===== config.mk =====
export PLATFORM = asap7
export DESIGN_NAME = crdt_grant_mgr_flat
export DESIGN_NICKNAME = d
export VERILOG_FILES = /design/src/rtl/crdt_grant_mgr_pkg.sv /design/src/rtl/crdt_grant_mgr_if.sv /design/src/rtl/crdt_grant_mgr_age_picker.sv /design/src/rtl/crdt_grant_mgr.sv /design/src/flat_wrapper.sv
export SDC_FILE = /design/constraint.sdc
export NUM_CORES = 1
export LEC_CHECK = 0
export BUFFER_PORTS_ARGS = -buffer_cell BUFx4_ASAP7_75t_R
export CAP_MARGIN = 20
export CORE_ASPECT_RATIO = 2
export CORE_MARGIN = 1
export CORE_UTILIZATION = 55
export CORNER = WC
export DETAILED_ROUTE_END_ITERATION = 8
export MAX_ROUTING_LAYER = M5
export PLACE_DENSITY_LB_ADDON = 0.12
export SLEW_MARGIN = 40
export SYNTH_ARGS = -nofsm -noshare
export SYNTH_HDL_FRONTEND = slang
export SYNTH_SLANG_ARGS = --single-unit

===== constraint.sdc =====
# times in ps, capacitances in fF
create_clock -name clk -period 2450 [get_ports clk]
set_input_delay 245 -clock clk [delete_from_list [all_inputs] [get_ports clk]]
set_output_delay 245 -clock clk [all_outputs]
set_load 2 [all_outputs]

===== src/rtl/crdt_grant_mgr_pkg.sv =====
// crdt_grant_mgr_pkg: shared mpc_types package (channel/credit types, age-offset helper)
package mpc_types;

    localparam int MAX_CH = 8;

    typedef logic [7:0]                crdt_cnt_t;
    typedef logic [$clog2(MAX_CH)-1:0] ch_id_t;

    // Distance of an LSQ index from the bottom pointer, modulo the queue size
    function automatic logic [15:0] age_off(input logic [15:0] idx, input logic [15:0] btm,
                                            input int unsigned size);
        return (idx - btm) & 16'(size - 1);
    endfunction

endpackage


===== src/rtl/crdt_grant_mgr_if.sv =====
// crdt_grant_mgr_if: LSQ-side allocation/dealloc/credit-return bus and grant/status outputs
interface crdt_grant_mgr_if #(
    parameter int NUM_CH   = 3,
    parameter int LSQ_SIZE = 16,
    parameter int CRDT_W   = 4,
    parameter int RTN_W    = 2
);
    logic                                     alloc_valid;
    logic [$clog2(LSQ_SIZE)-1:0]              alloc_ptr;
    logic [$clog2(NUM_CH)-1:0]                alloc_ch;
    logic                                     alloc_need_crdt;
    logic [$clog2(LSQ_SIZE)-1:0]              lsq_btm_ptr;
    logic [LSQ_SIZE-1:0]                      entry_dealloc;
    logic [NUM_CH*RTN_W-1:0]                  crdt_rtn;
    logic [LSQ_SIZE-1:0]                      entry_can_execute;
    logic [NUM_CH*CRDT_W-1:0]                 crdt_cnt;
    logic [NUM_CH*($clog2(LSQ_SIZE)+1)-1:0]   pend_cnt;
    logic                                     crdt_ovf;
    logic [NUM_CH*16-1:0]                     stall_cyc;

    modport master (
        output alloc_valid, alloc_ptr, alloc_ch, alloc_need_crdt, lsq_btm_ptr, entry_dealloc, crdt_rtn,
        input  entry_can_execute, crdt_cnt, pend_cnt, crdt_ovf, stall_cyc
    );

    modport slave (
        input  alloc_valid, alloc_ptr, alloc_ch, alloc_need_crdt, lsq_btm_ptr, entry_dealloc, crdt_rtn,
        output entry_can_execute, crdt_cnt, pend_cnt, crdt_ovf, stall_cyc
    );

endinterface


===== src/rtl/crdt_grant_mgr_age_picker.sv =====
// crdt_age_picker: combinational oldest-request selector relative to the LSQ bottom pointer
module crdt_age_picker
    import mpc_types::*;
#(
    parameter int LSQ_SIZE = 16
) (
    input  logic [LSQ_SIZE-1:0]         req_i,
    input  logic [$clog2(LSQ_SIZE)-1:0] btm_ptr_i,
    output logic [LSQ_SIZE-1:0]         pick_o,
    output logic                        vld_o
);
    logic [15:0]                 age;
    logic [15:0]                 best;
    logic [$clog2(LSQ_SIZE)-1:0] sel;

    // Linear scan keeping the requester with the smallest modulo age
    always_comb begin
        vld_o = 1'b0;
        age   = '0;
        best  = '0;
        sel   = '0;
        for (int i = 0; i < LSQ_SIZE; i++) begin
            age = age_off(16'(i), 16'(btm_ptr_i), LSQ_SIZE);
            if (req_i[i] && (!vld_o || age < best)) begin
                vld_o = 1'b1;
                best  = age;
                sel   = ($clog2(LSQ_SIZE))'(i);
            end
        end
        pick_o = vld_o ? (LSQ_SIZE'(1) << sel) : '0;
    end

endmodule


===== src/rtl/crdt_grant_mgr.sv =====
// crdt_grant_mgr: per-channel xbar credit manager granting LSQ entries (stall counters under CRDT_GRANT_MGR_PERF_EN)
module crdt_grant_mgr
    import mpc_types::*;
#(
    parameter int NUM_CH    = 3,
    parameter int LSQ_SIZE  = 16,
    parameter int CRDT_W    = 4,
    parameter int RTN_W     = 2,
    parameter int INIT_CRDT = 8
) (
    input logic              clk,
    input logic              rst,
    crdt_grant_mgr_if.slave  lsq_if
);
    localparam int CW = $clog2(NUM_CH);
    localparam int QW = $clog2(LSQ_SIZE) + 1;
    localparam logic [CRDT_W:0] MAXC = {1'b0, {CRDT_W{1'b1}}};

    logic [LSQ_SIZE-1:0] pend_q, pend_d, grant_q, grant_d;
    logic [CW-1:0]       ent_ch_q [LSQ_SIZE];
    logic [CW-1:0]       ent_ch_d [LSQ_SIZE];
    logic [CRDT_W-1:0]   cnt_q [NUM_CH];
    logic [CRDT_W-1:0]   cnt_d [NUM_CH];
    logic [QW-1:0]       pcnt_q [NUM_CH];
    logic [QW-1:0]       pcnt_d [NUM_CH];
    logic                ovf_q, ovf_d;
    logic [CRDT_W:0]     avail [NUM_CH];
    logic [LSQ_SIZE-1:0] req [NUM_CH];
    logic [LSQ_SIZE-1:0] pick [NUM_CH];
    logic [NUM_CH-1:0]   pick_vld, byp;
    logic                hit, take;
    logic [CRDT_W:0]     sum;

    // Per-channel pending request masks and credits available this cycle (returns usable immediately)
    always_comb begin
        for (int c = 0; c < NUM_CH; c++) begin
            avail[c] = {1'b0, cnt_q[c]} + (CRDT_W+1)'(lsq_if.crdt_rtn[c*RTN_W +: RTN_W]);
            for (int i = 0; i < LSQ_SIZE; i++)
                req[c][i] = pend_q[i] && (ent_ch_q[i] == CW'(c));
        end
    end

    for (genvar c = 0; c < NUM_CH; c++) begin : g_pick
        crdt_age_picker #(.LSQ_SIZE(LSQ_SIZE)) u_pick (
            .req_i     (req[c]),
            .btm_ptr_i (lsq_if.lsq_btm_ptr),
            .pick_o    (pick[c]),
            .vld_o     (pick_vld[c])
        );
    end

    // Bypass/pending grants, credit accounting and dealloc; alloc is applied last so it wins
    always_comb begin
        pend_d   = pend_q & ~lsq_if.entry_dealloc;
        grant_d  = grant_q & ~lsq_if.entry_dealloc;
        ent_ch_d = ent_ch_q;
        ovf_d    = ovf_q;
        byp      = '0;
        hit      = 1'b0;
        take     = 1'b0;
        sum      = '0;
        for (int c = 0; c < NUM_CH; c++) begin
            hit    = lsq_if.alloc_valid && lsq_if.alloc_need_crdt && (lsq_if.alloc_ch == CW'(c));
            byp[c] = hit && (pcnt_q[c] == '0) && (avail[c] != '0);
            // A pick whose entry is flushed this cycle is dropped; the flush accounts for its pcnt
            take   = pick_vld[c] && (avail[c] != '0) && !byp[c] && !(|(pick[c] & lsq_if.entry_dealloc));
            if (take) begin
                pend_d  = pend_d & ~pick[c];
                grant_d = grant_d | pick[c];
            end
            sum       = avail[c] - (CRDT_W+1)'(byp[c] | take);
            cnt_d[c]  = (sum > MAXC) ? '1 : sum[CRDT_W-1:0];
            ovf_d     = ovf_d | (sum > MAXC);
            pcnt_d[c] = pcnt_q[c] + QW'(hit && !byp[c]) - QW'(take)
                        - QW'($countones(req[c] & lsq_if.entry_dealloc));
        end
        if (lsq_if.alloc_valid) begin
            ent_ch_d[lsq_if.alloc_ptr] = lsq_if.alloc_ch;
            grant_d[lsq_if.alloc_ptr]  = !lsq_if.alloc_need_crdt || (|byp);
            pend_d[lsq_if.alloc_ptr]   = lsq_if.alloc_need_crdt && !(|byp);
        end
    end

    // State registers
    always_ff @(posedge clk) begin
        if (rst) begin
            pend_q  <= '0;
            grant_q <= '0;
            ovf_q   <= 1'b0;
            for (int i = 0; i < LSQ_SIZE; i++)
                ent_ch_q[i] <= '0;
            for (int c = 0; c < NUM_CH; c++) begin
                cnt_q[c]  <= CRDT_W'(INIT_CRDT);
                pcnt_q[c] <= '0;
            end
        end else begin
            pend_q   <= pend_d;
            grant_q  <= grant_d;
            ovf_q    <= ovf_d;
            ent_ch_q <= ent_ch_d;
            cnt_q    <= cnt_d;
            pcnt_q   <= pcnt_d;
        end
    end

    // Pack registered state onto the status outputs
    always_comb begin
        lsq_if.entry_can_execute = grant_q;
        lsq_if.crdt_ovf          = ovf_q;
        lsq_if.crdt_cnt          = '0;
        lsq_if.pend_cnt          = '0;
        for (int c = 0; c < NUM_CH; c++) begin
            lsq_if.crdt_cnt[c*CRDT_W +: CRDT_W] = cnt_q[c];
            lsq_if.pend_cnt[c*QW +: QW]         = pcnt_q[c];
        end
    end

`ifdef CRDT_GRANT_MGR_PERF_EN
    logic [15:0] stall_q [NUM_CH];
    logic [15:0] stall_d [NUM_CH];

    // Saturating count of cycles a channel has work pending but no credit
    always_comb begin
        lsq_if.stall_cyc = '0;
        for (int c = 0; c < NUM_CH; c++) begin
            stall_d[c] = (pcnt_q[c] != '0 && avail[c] == '0 && stall_q[c] != 16'hFFFF)
                         ? stall_q[c] + 16'd1 : stall_q[c];
            lsq_if.stall_cyc[c*16 +: 16] = stall_q[c];
        end
    end

    // Stall counter registers
    always_ff @(posedge clk) begin
        if (rst) begin
            for (int c = 0; c < NUM_CH; c++)
                stall_q[c] <= '0;
        end else begin
            stall_q <= stall_d;
        end
    end
`else
    assign lsq_if.stall_cyc = '0;
`endif

    ap_alloc_free: assert property (@(posedge clk) disable iff (rst)
        lsq_if.alloc_valid |-> (!(pend_q[lsq_if.alloc_ptr] || grant_q[lsq_if.alloc_ptr])
                                || lsq_if.entry_dealloc[lsq_if.alloc_ptr]));

endmodule


===== src/flat_wrapper.sv =====
// flat-port wrapper written by rule: the top's interface ports become plain ports
module crdt_grant_mgr_flat import mpc_types::*;
#(
    parameter int NUM_CH    = 3,
    parameter int LSQ_SIZE  = 16,
    parameter int CRDT_W    = 4,
    parameter int RTN_W     = 2,
    parameter int INIT_CRDT = 8
)
  (clk, rst, lsq_if_alloc_valid, lsq_if_alloc_ptr, lsq_if_alloc_ch, lsq_if_alloc_need_crdt, lsq_if_lsq_btm_ptr, lsq_if_entry_dealloc, lsq_if_crdt_rtn, lsq_if_entry_can_execute, lsq_if_crdt_cnt, lsq_if_pend_cnt, lsq_if_crdt_ovf, lsq_if_stall_cyc);
  crdt_grant_mgr_if #(.NUM_CH(NUM_CH), .LSQ_SIZE(LSQ_SIZE), .CRDT_W(CRDT_W), .RTN_W(RTN_W)) lsq_if_i ();
  input logic clk;
  input logic rst;
  input wire logic [$bits(lsq_if_i.alloc_valid)-1:0] lsq_if_alloc_valid;
  input wire logic [$bits(lsq_if_i.alloc_ptr)-1:0] lsq_if_alloc_ptr;
  input wire logic [$bits(lsq_if_i.alloc_ch)-1:0] lsq_if_alloc_ch;
  input wire logic [$bits(lsq_if_i.alloc_need_crdt)-1:0] lsq_if_alloc_need_crdt;
  input wire logic [$bits(lsq_if_i.lsq_btm_ptr)-1:0] lsq_if_lsq_btm_ptr;
  input wire logic [$bits(lsq_if_i.entry_dealloc)-1:0] lsq_if_entry_dealloc;
  input wire logic [$bits(lsq_if_i.crdt_rtn)-1:0] lsq_if_crdt_rtn;
  output wire logic [$bits(lsq_if_i.entry_can_execute)-1:0] lsq_if_entry_can_execute;
  output wire logic [$bits(lsq_if_i.crdt_cnt)-1:0] lsq_if_crdt_cnt;
  output wire logic [$bits(lsq_if_i.pend_cnt)-1:0] lsq_if_pend_cnt;
  output wire logic [$bits(lsq_if_i.crdt_ovf)-1:0] lsq_if_crdt_ovf;
  output wire logic [$bits(lsq_if_i.stall_cyc)-1:0] lsq_if_stall_cyc;
  assign lsq_if_i.alloc_valid = lsq_if_alloc_valid;
  assign lsq_if_i.alloc_ptr = lsq_if_alloc_ptr;
  assign lsq_if_i.alloc_ch = lsq_if_alloc_ch;
  assign lsq_if_i.alloc_need_crdt = lsq_if_alloc_need_crdt;
  assign lsq_if_i.lsq_btm_ptr = lsq_if_lsq_btm_ptr;
  assign lsq_if_i.entry_dealloc = lsq_if_entry_dealloc;
  assign lsq_if_i.crdt_rtn = lsq_if_crdt_rtn;
  assign lsq_if_entry_can_execute = lsq_if_i.entry_can_execute;
  assign lsq_if_crdt_cnt = lsq_if_i.crdt_cnt;
  assign lsq_if_pend_cnt = lsq_if_i.pend_cnt;
  assign lsq_if_crdt_ovf = lsq_if_i.crdt_ovf;
  assign lsq_if_stall_cyc = lsq_if_i.stall_cyc;
  crdt_grant_mgr #(.NUM_CH(NUM_CH), .LSQ_SIZE(LSQ_SIZE), .CRDT_W(CRDT_W), .RTN_W(RTN_W), .INIT_CRDT(INIT_CRDT)) u_core (.clk(clk), .rst(rst), .lsq_if(lsq_if_i));
endmodule

==> metrics.md, run 1 <==
| Metric | Value |
|---|---|
| Gate Count Post-Synth | 2081 |
| Crit path largest cell delay | 111 ps |
| RSZ-0062 raised after global routing | false |
| Detailed Route WL | 7.00 mm |
| Worst-Skew Late Latency | 82 ps |
| Die area | 503 um^2 |
| Skew final | 5.76 ps |
| Synth async-reset ratio | 0% |
| Clock buffer depth | 2 |
| Peak VDD IR | 0.000524 V |
| Max Clock Freq | 417 MHz |
| Core box area | 410 um^2 |
| Combinational share of power | 44.9% |
| Crit start category | primary input |
| Switching pwr | 0.0443 mW |
| Overall Power | 0.127 mW |
| CTS tree | built |
| PwrDens | 539 nW/um^2 |
| Period utilization | 97.9% |
| Syn Area/Cell | 0.109 um^2 |
| Final HPWL DP | 5.78 mm |
| Most frequent cells in the layout | INVx1 (216), AND2x2 (159), AND3x1 (158) |
| Area grow syn2layout | 3.86% |
| Period minus WS final | 2399 ps |
| Gpl congestion | 0.769 |
| Hold crit path type | register to register |
| Setup tns final | 0 ps |
| Diodes inserted | 0 |
| Synthesis Warnings | 1 |
| Internal power | 0.0795 mW |
| Mapped Area | 227 um^2 |
| Vias in the first global route | 17069 |
| Max-cap viol count | 0 |
| Reg power frac | 33.1% |
| Synthesized flop and latch total | 92 |
| Top Ports | 128 |
| Clock slew at reported path FFs | 27 ps |
| Layout cell share with drive strength beyond 1 | 35.5% |
| Req. time, crit path | 2510 ps |
| Root buf cell | BUFx8 |
| Hold Vio Cnt, Final | 0 |
| Initial DRT Pass Iterations | 4 |
| Switching Fraction | 34.8% |
| H-tree level count | 3 |
| Iteration-0 DRC Markers | 533 |
| Nets | 2168 |
| Detailed-route DRC error count | 0 |
| Initial Utilization | 55.5% |
| Global route overflow | 0 |
| LEAKAGE | 3490 nW |
| Delay-heaviest family, CP | compound AO/OA/AOI/OAI gates |
| Clock sink total | 92 |
| Final Util | 57.6% |
| Placed cells | 2290 |
| Total GRT Usage | 21.2% |
| WS Path Type | primary input to register |
| Chip width | 16.4 um |
| Crit path max fanout | 13 |
| FP Rows | 106 |
| Wirelength per Cell | 3.03 um |
| Final Max Tran Viols | 0 |
| Post-DRT Antenna Nets | 0 |
| Non-filler instance count after layout | 2306 |
| # port buffers | 79 |
| Commonest non-fill, non-tap cell in the layout | INVx1 |
| Die Y-Extent | 30.7 um |
| Status | finished clean |
| Seq/Total Area, Yosys | 11.8% |
| TritonCTS Buffers | 9 |
| Via count | 20212 |
| Final Setup Violations | 0 |
| Max_slew headroom | 42.2% |
| Slowest cell on the critical path | FAx1 |
| Cts hold-fix bufs | 0 |
| Worst Path Buf+Inv | 8 |
| Post-synth cell types | 51 |
| Synth Flop Type | DFFHQNx1 |
| First-pass GRT wire length | 10.0 mm |
| Worst slack at placement | -30.5 ps |
| Worst Max-Slew Pin Slew | 185 ps |
| Number of vias per cell | 8.76 |
| Largest net degree at the start of global routing | 44 |
| Crit. End Element | register |
| Critical Path AT | 2459 ps |
| Worst setup margin | 51.1 ps |
| Power share of the clock group | 22.0% |
logic make-up (layout without fill, tap and decap cells):
family          count (synthesis)  after routing  synth area share, %
simple gates                  809            809                 32.6
xor+xnor                       91             91                 6.43
compound gates                620            620                 33.8
fa+ha+maj                      48             48                 4.12
flops                          92             92                 11.8
other cells                     1             48               0.0192
buf+inv                       420            386                 11.2
power groups by stage:
stage	registers [mW]	logic [mW]	clock network, mW
floorplan	0.0430	0.0469	0
global route	0.0423	0.0591	0.0291
detailed placement	0.0434	0.0565	0
CTS	0.0421	0.0567	0.0280
finish	0.0421	0.0571	0.0280
global placement	0.0434	0.0560	0
what timing repair did:
action | CTS | global route
setup buffers | 0 | 1
resized for setup | 0 | 1
endpoints found under the hold margin | 0 | 0
setup endpoints to repair | 0 | 2
final timing paths:
| check | start | cells past startpoint | slack, ps | end |
|---|---|---|---|---|
| hold reg to reg | u_core.lsq_if.crdt_cnt[6] | 1 | 105 | u_core.lsq_if.crdt_cnt[6] |
| setup reg to reg | u_core.pend_q[0] | 39 | 119 | u_core.lsq_if.pend_cnt[4] |
| setup / recovery | lsq_if_lsq_btm_ptr[2] | 42 | 51 | u_core.lsq_if.pend_cnt[9] |
| hold / removal | u_core.lsq_if.crdt_cnt[6] | 1 | 105 | u_core.lsq_if.crdt_cnt[6] |
per-stage QoR:
step | cell area [um^2] | hold slack (ps)
finish | 236 | 105
CTS | 236 | 105
global placement | 233 | 102
global route | 236 | 108
detailed placement | 233 | 104
floorplan | 229 | 105
flip-flops by register name, summed over array words and instances (netlist names):
register	flops
u_core.lsq_if.crdt_ovf	1
u_core.ent_ch_q	32
u_core.pend_q	16
u_core.lsq_if.pend_cnt	15
u_core.lsq_if.crdt_cnt	12
u_core.lsq_if.entry_can_execute	16
cells in the mapped netlist, types with 21 or more instances:
master    number  area, um^2
OAI21x1       41        4.78
AND2x2       159        13.9
OR2x2         67        5.86
AOI221x1      21        4.29
NOR2x1        48        4.20
INVx1        217        9.49
AOI21x1       48        5.60
AO32x1        36        4.20
OA211x2      100        11.7
BUFx2        172        12.5
OR4x1         24        2.45
NAND2x1      131        11.5
AND4x1        66        6.74
AND3x1       158        13.8
AO21x1       143        12.5
OA21x2        83        8.47
FAx1          42        8.57
DFFHQNx1      92        26.8
OR3x1        119        10.4
AO221x1       31        4.52
XNOR2x2       78        12.5
layout make-up:
cell class | count | area, um^2
multi-input combinational | 1568 | 175
fill | 2449 | 174
sequential | 92 | 26.8
timing repair buffer | 151 | 13.7
inverter | 220 | 9.71
tap | 212 | 6.18
clock buffer | 13 | 2.32
tie | 48 | 2.10
clock inverter | 2 | 0.175
per-layer routing:
layer	wire length, um	vias to the layer above	track usage [%]
M1	-	7284	-
M2	2220	11081	34.8
M3	3590	1649	35.3
M4	801	198	3.01
M5	388	0	5.34
M6	0	0	-
M7	0	-	-
No activity file was read; power rests on OpenSTA's default activity.
==> inputs of run 2 (changes only) <==
Settings changed: CORE_ASPECT_RATIO 2 to 0.75.
==> run 2 against run 1 <==
Cell count shrank 4.1%. Die area shrank 0.81%. Sequential power is essentially flat. Flip-flop and latch count is the same. Register-to-register slack lost 12 ps. Non-clock buffer count shrank 11. Highest routed layer unchanged.
==> metrics.md, run 2 (same netlist as run 1, synthesis figures left out) <==
| Metric | Value |
|---|---|
| Final Max Tran Viols | 0 |
| Area grow syn2layout | 2.53% |
| Initial DRT Pass Iterations | 4 |
| Crit path largest cell delay | 102 ps |
| Clock sink total | 92 |
| LEAKAGE | 3470 nW |
| Critical Path AT | 2465 ps |
| Die Y-Extent | 19.6 um |
| Cts hold-fix bufs | 0 |
| Max_slew headroom | 38.4% |
| Largest net degree at the start of global routing | 44 |
| Iteration-0 DRC Markers | 572 |
| Crit path max fanout | 16 |
| Peak VDD IR | 0.000272 V |
| # fillers | 2254 |
| Hold Vio Cnt, Final | 0 |
| Max-cap viol count | 0 |
| Period minus WS final | 2401 ps |
| PwrDens | 557 nW/um^2 |
| RSZ-0062 raised after global routing | false |
| Wirelength per Cell | 3.27 um |
| Status | finished clean |
| Post-DRT Antenna Nets | 0 |
| Core box area | 405 um^2 |
| Postcts setup bufs | 0 |
| Reg with most FFs | u_core.ent_ch_q |
| Final Util | 57.5% |
| M4 wire length | 1.48 mm |
| M3 wire length | 3.14 mm |
| Via count | 20929 |
| Slowest cell on the critical path | FAx1 |
| Clock slew at reported path FFs | 28 ps |
| # port buffers | 79 |
| M2 WL | 2.47 mm |
| Clock buffer depth | 2 |
| Gpl congestion | 0.793 |
| TritonCTS Buffers | 9 |
| Req. time, crit path | 2514 ps |
| Diodes inserted | 0 |
| Flip-flop count of the largest register after layout | 32 |
| FP Rows | 64 |
| Placed cells | 2196 |
| Chip width | 25.5 um |
| Crit start category | primary input |
| Die area | 499 um^2 |
| Crit. End Element | register |
| Detailed Route WL | 7.24 mm |
| Final HPWL DP | 5.89 mm |
| Nets | 2157 |
| Most used cell along the critical path | FAx1 |
| WS Path Type | primary input to register |
| Global route overflow | 0 |
| Skew final | 6.29 ps |
| Vias in the first global route | 17299 |
| Number of vias per cell | 9.46 |
| Commonest non-fill, non-tap cell in the layout | INVx1 |
| Total GRT Usage | 21.9% |
| Layout cell share with drive strength beyond 1 | 35.2% |
| Non-filler instance count after layout | 2212 |
| Overall Power | 0.130 mW |
| Final Setup Violations | 0 |
| Max Clock Freq | 417 MHz |
| Period utilization | 98.0% |
| First-pass GRT wire length | 10.3 mm |
| Root buf cell | BUFx8 |
| Worst Max-Slew Pin Slew | 197 ps |
| Top Ports | 128 |
| H-tree level count | 3 |
| CTS tree | built |
| Most frequent cells in the layout | INVx1 (216), AND2x2 (159), AND3x1 (158) |
| Worst-Skew Late Latency | 85 ps |
| Cts repair resizes | 0 |
| Initial Utilization | 56.1% |
| Hold crit path type | register to register |
| Detailed-route DRC error count | 0 |
-- run 2: path summary, 6_finish.rpt --
kind | cells past startpoint | startpoint | slack, ps | endpoint
worst max-delay path | 39 | lsq_if_lsq_btm_ptr[2] | 49 | u_core.lsq_if.pend_cnt[14]
worst min-delay path | 1 | u_core.lsq_if.crdt_cnt[6] | 104 | u_core.lsq_if.crdt_cnt[6]
worst max register to register | 40 | u_core.pend_q[2] | 108 | u_core.lsq_if.pend_cnt[4]
worst min register to register | 1 | u_core.lsq_if.crdt_cnt[6] | 104 | u_core.lsq_if.crdt_cnt[6]
-- run 2: worst max-delay path, delay by kind of cell --
family	cells	cell delay [ps]
compound gates	17	919
simple gates	11	679
buf+inv	2	80
xor+xnor	4	221
fa+ha+maj	5	300
-- run 2: metal layers --
layer,global-route usage (%),vias up,share of wire [%]
M1,-,7265,-
M2,40.9,11199,34
M3,30.5,2198,43
M4,8.97,267,20
M5,2.08,0,2.1
M6,-,0,0
M7,-,-,0
-- run 2: power by group --
part	total [mW]	internal, mW	leakage (nW)	switching [mW]
logic	0.0578	0.0250	3180	0.0296
registers	0.0421	0.0395	240	0.00235
clock network	0.0301	0.0155	52.6	0.0145
-- run 2: cell type report --
cell class / instances / area (um^2) / share of cell area [%]
multi-input cells: 1568 / 175 / 75.1
well taps: 128 / 3.73 / 1.60
flip-flops and latches: 92 / 26.8 / 11.5
clock inverters: 4 / 0.612 / 0.263
repair buffers: 140 / 12.8 / 5.49
inverters: 220 / 9.70 / 4.16
clock buffers: 12 / 2.29 / 0.982
tie cells: 48 / 2.10 / 0.901
-- run 2: metrics by stage --
| step | setup slack (ps) | hold slack (ps) | TNS, ps | area, um^2 |
|---|---|---|---|---|
| after floorplan | 60.8 | 105 | 0 | 229 |
| after global placement | 6.26 | 99.6 | 0 | 230 |
| after detailed placement | -21.9 | 103 | -25.5 | 230 |
| after CTS | 65.6 | 103 | 0 | 233 |
| after global routing | 1.09 | 105 | 0 | 233 |
| final | 49.1 | 104 | 0 | 233 |
==> inputs of run 3 (changes only) <==
Settings changed: ABC_AREA set to 1.
==> run 3 against run 2 <==
Global-route usage down 0.42 points. Count of clock-buffer cells in the layout is 2 higher. The run now ends with setup timing unresolved. Power is 17% higher. Synthesized cell count rose by 23%. Routed wire length up 12%.
==> metrics.md, run 3 <==
| Metric | Value |
|---|---|
| Status | complete, but fails checks |
| Failing checks | setup timing |
| Die area | 578 um^2 |
| Crit. End Element | register |
| Worst Max-Slew Pin Slew | 186 ps |
| First-pass GRT wire length | 12.0 mm |
| Area grow syn2layout | 26.2% |
| Reg with most FFs | u_core.ent_ch_q |
| Share of the synthesized area in the top cell type | 12.1% |
| FP Rows | 70 |
| Die Y-Extent | 21.1 um |
| Initial DRT Pass Iterations | 4 |
| Final HPWL DP | 6.71 mm |
| Clock sink total | 92 |
| Cts hold-fix bufs | 0 |
| Gpl congestion | 0.736 |
| Top Ports | 128 |
| Most frequent cells in the layout | BUFx2 (597), INVx1 (400), NAND2x1 (348) |
| Detailed-route DRC error count | 0 |
| Post-synth top cells | INVx1 (408), NAND2x1 (369), AOI21x1 (264) |
| Nets | 3398 |
| Period minus WS final | 2874 ps |
| Placed cells | 3312 |
| TritonCTS Buffers | 9 |
| Hold Vio Cnt, Final | 0 |
| Layout cell share with drive strength beyond 1 | 37.0% |
| Via count | 25167 |
| Slowest cell on the critical path | FAx1 |
| PwrDens | 453 nW/um^2 |
| Most used cell along the critical path | AOI21x1 |
| M2 WL | 2.79 mm |
| Seq/Total Area, Yosys | 10.1% |
| Detailed Route WL | 8.11 mm |
| Skew final | 6.64 ps |
| Crit path max fanout | 6 |
| Chip width | 27.4 um |
| XOR/XNOR Fraction of Synth Area | 4.15% |
| Adder-Cell Fraction of Synth Area | 3.41% |
| Number of vias per cell | 7.19 |
| Initial Utilization | 55.6% |
| Synthesized flop and latch total | 92 |
| Synth async-reset ratio | 0% |
| Max-cap viol count | 0 |
| Mapped Area | 267 um^2 |
| Flip-flop count of the largest register after layout | 32 |
| Iteration-0 DRC Markers | 421 |
| LEAKAGE | 5340 nW |
| Worst setup margin | -424 ps |
| Critical Path AT | 2937 ps |
| Post-DRT Antenna Nets | 0 |
| Commonest non-fill, non-tap cell in the layout | BUFx2 |
| Gate Count Post-Synth | 2564 |
| Max Clock Freq | 348 MHz |
| Largest family of logic cells by synthesized area | simple AND/OR/NAND/NOR gates |
| Most instantiated library cell after synthesis | INVx1 |
| Clock slew at reported path FFs | 27 ps |
| Worst slack at placement | -553 ps |
| M4 Track Usage GR | 5.38% |
| H-tree level count | 3 |
| Area contributors post-synth | NAND2x1 (12%), AOI21x1 (12%), DFFHQNx1 (10%) |
| Hold crit path type | register to register |
| Vias in the first global route | 22453 |
| Wirelength per Cell | 2.32 um |
| WS Path Type | primary input to register |
| Synth Flop Type | DFFHQNx1 |
| Clock buffer depth | 2 |
| Period utilization | 117% |
| Core box area | 480 um^2 |
| Overall Power | 0.152 mW |
| Max_slew headroom | 41.9% |
| GRT busiest layer | M2 |
| # port buffers | 79 |
| Post-synth cell types | 46 |
| Cell taking the most area after synthesis | NAND2x1 |
| Simple-gate share of the synthesized area | 39.5% |
| Worst-Skew Late Latency | 85 ps |
| Global route overflow | 0 |
| Total GRT Usage | 21.5% |
| Non-filler instance count after layout | 3501 |
| M4 wire length | 1.40 mm |
| CTS tree | built |
| M2 Track Usage GR | 40.1% |
| Final Setup Violations | 14 |
| Final Max Tran Viols | 0 |
| RSZ-0062 raised after global routing | true |
| Peak VDD IR | 0.000339 V |
| Crit start category | primary input |
| Syn Area/Cell | 0.104 um^2 |
| Synthesis Warnings | 1 |
| M3 wire length | 3.75 mm |
| Req. time, crit path | 2513 ps |
| Root buf cell | BUFx8 |
| Compound-cell area share of the yosys netlist | 29.8% |
| Largest net degree at the start of global routing | 41 |
| Crit path largest cell delay | 80 ps |
| Diodes inserted | 0 |
| Final Util | 70.1% |
| M3 usage | 32.3% |
| Setup tns final | -4050 ps |
## run 3: cells by family after synthesis
| logic type | after synthesis |
|---|---|
| adder cells (fa/ha/maj) | 46 |
| AO/OA/AOI/OAI | 702 |
| other | 1 |
| AND/OR/NAND/NOR | 1065 |
| XOR/XNOR | 69 |
| buffers and inverters | 589 |
| flip-flops | 92 |
## run 3: per-stage QoR
stage          cell area, um^2  hold slack [ps]
6_report                   336              109
5_1_grt                    336              112
4_1_cts                    328              108
3_5_place_dp               315              107
3_3_place_gp               314              107
2_1_floorplan              271             98.2
## run 3: path summary, 6_finish.rpt
check	cells past startpoint	from	slack, ps	to
setup / recovery	84	lsq_if_lsq_btm_ptr[0]	-424	u_core.lsq_if.pend_cnt[4]
hold / removal	3	u_core.lsq_if.entry_can_execute[13]	109	u_core.lsq_if.entry_can_execute[13]
setup reg to reg	82	u_core.pend_q[1]	-346	u_core.lsq_if.pend_cnt[4]
hold reg to reg	3	u_core.lsq_if.entry_can_execute[13]	109	u_core.lsq_if.entry_can_execute[13]
## run 3: timing repair
item,CTS,global route
pin swaps,160,88
gates cloned,0,3
setup endpoints to repair,24,52
setup buffers,94,73
gates resized for setup,69,54
## run 3: cell type report
| class | count | area (um^2) |
|---|---|---|
| timing repair buffer | 858 | 71.7 |
| clock buffer | 14 | 2.11 |
| sequential | 92 | 26.8 |
| timing repair inverter | 1 | 0.0583 |
| tie | 48 | 2.10 |
| clock inverter | 2 | 0.394 |
| multi-input combinational | 1882 | 209 |
| fill | 2698 | 143 |
| inverter | 428 | 19.3 |
| tap | 176 | 5.13 |
## run 3: where the power goes
part / switching (mW) / internal (mW) / total (mW)
Sequential: 0.00219 / 0.0399 / 0.0423
Clock: 0.0133 / 0.0130 / 0.0263
Combinational: 0.0432 / 0.0354 / 0.0836
## run 3: metal layers
layer,up-vias,share of wire [%]
M1,9591,-
M2,13490,34
M3,1895,46
M4,191,17
M5,0,2.1
M6,0,0
M7,-,0
## run 3: critical path: cells and delay by family
family                   cells  cell delay, ps
AO/OA/AOI/OAI               35             988
adder cells (fa/ha/maj)      4             262
XOR/XNOR                     3             166
buffers and inverters       17             512
AND/OR/NAND/NOR             25             745
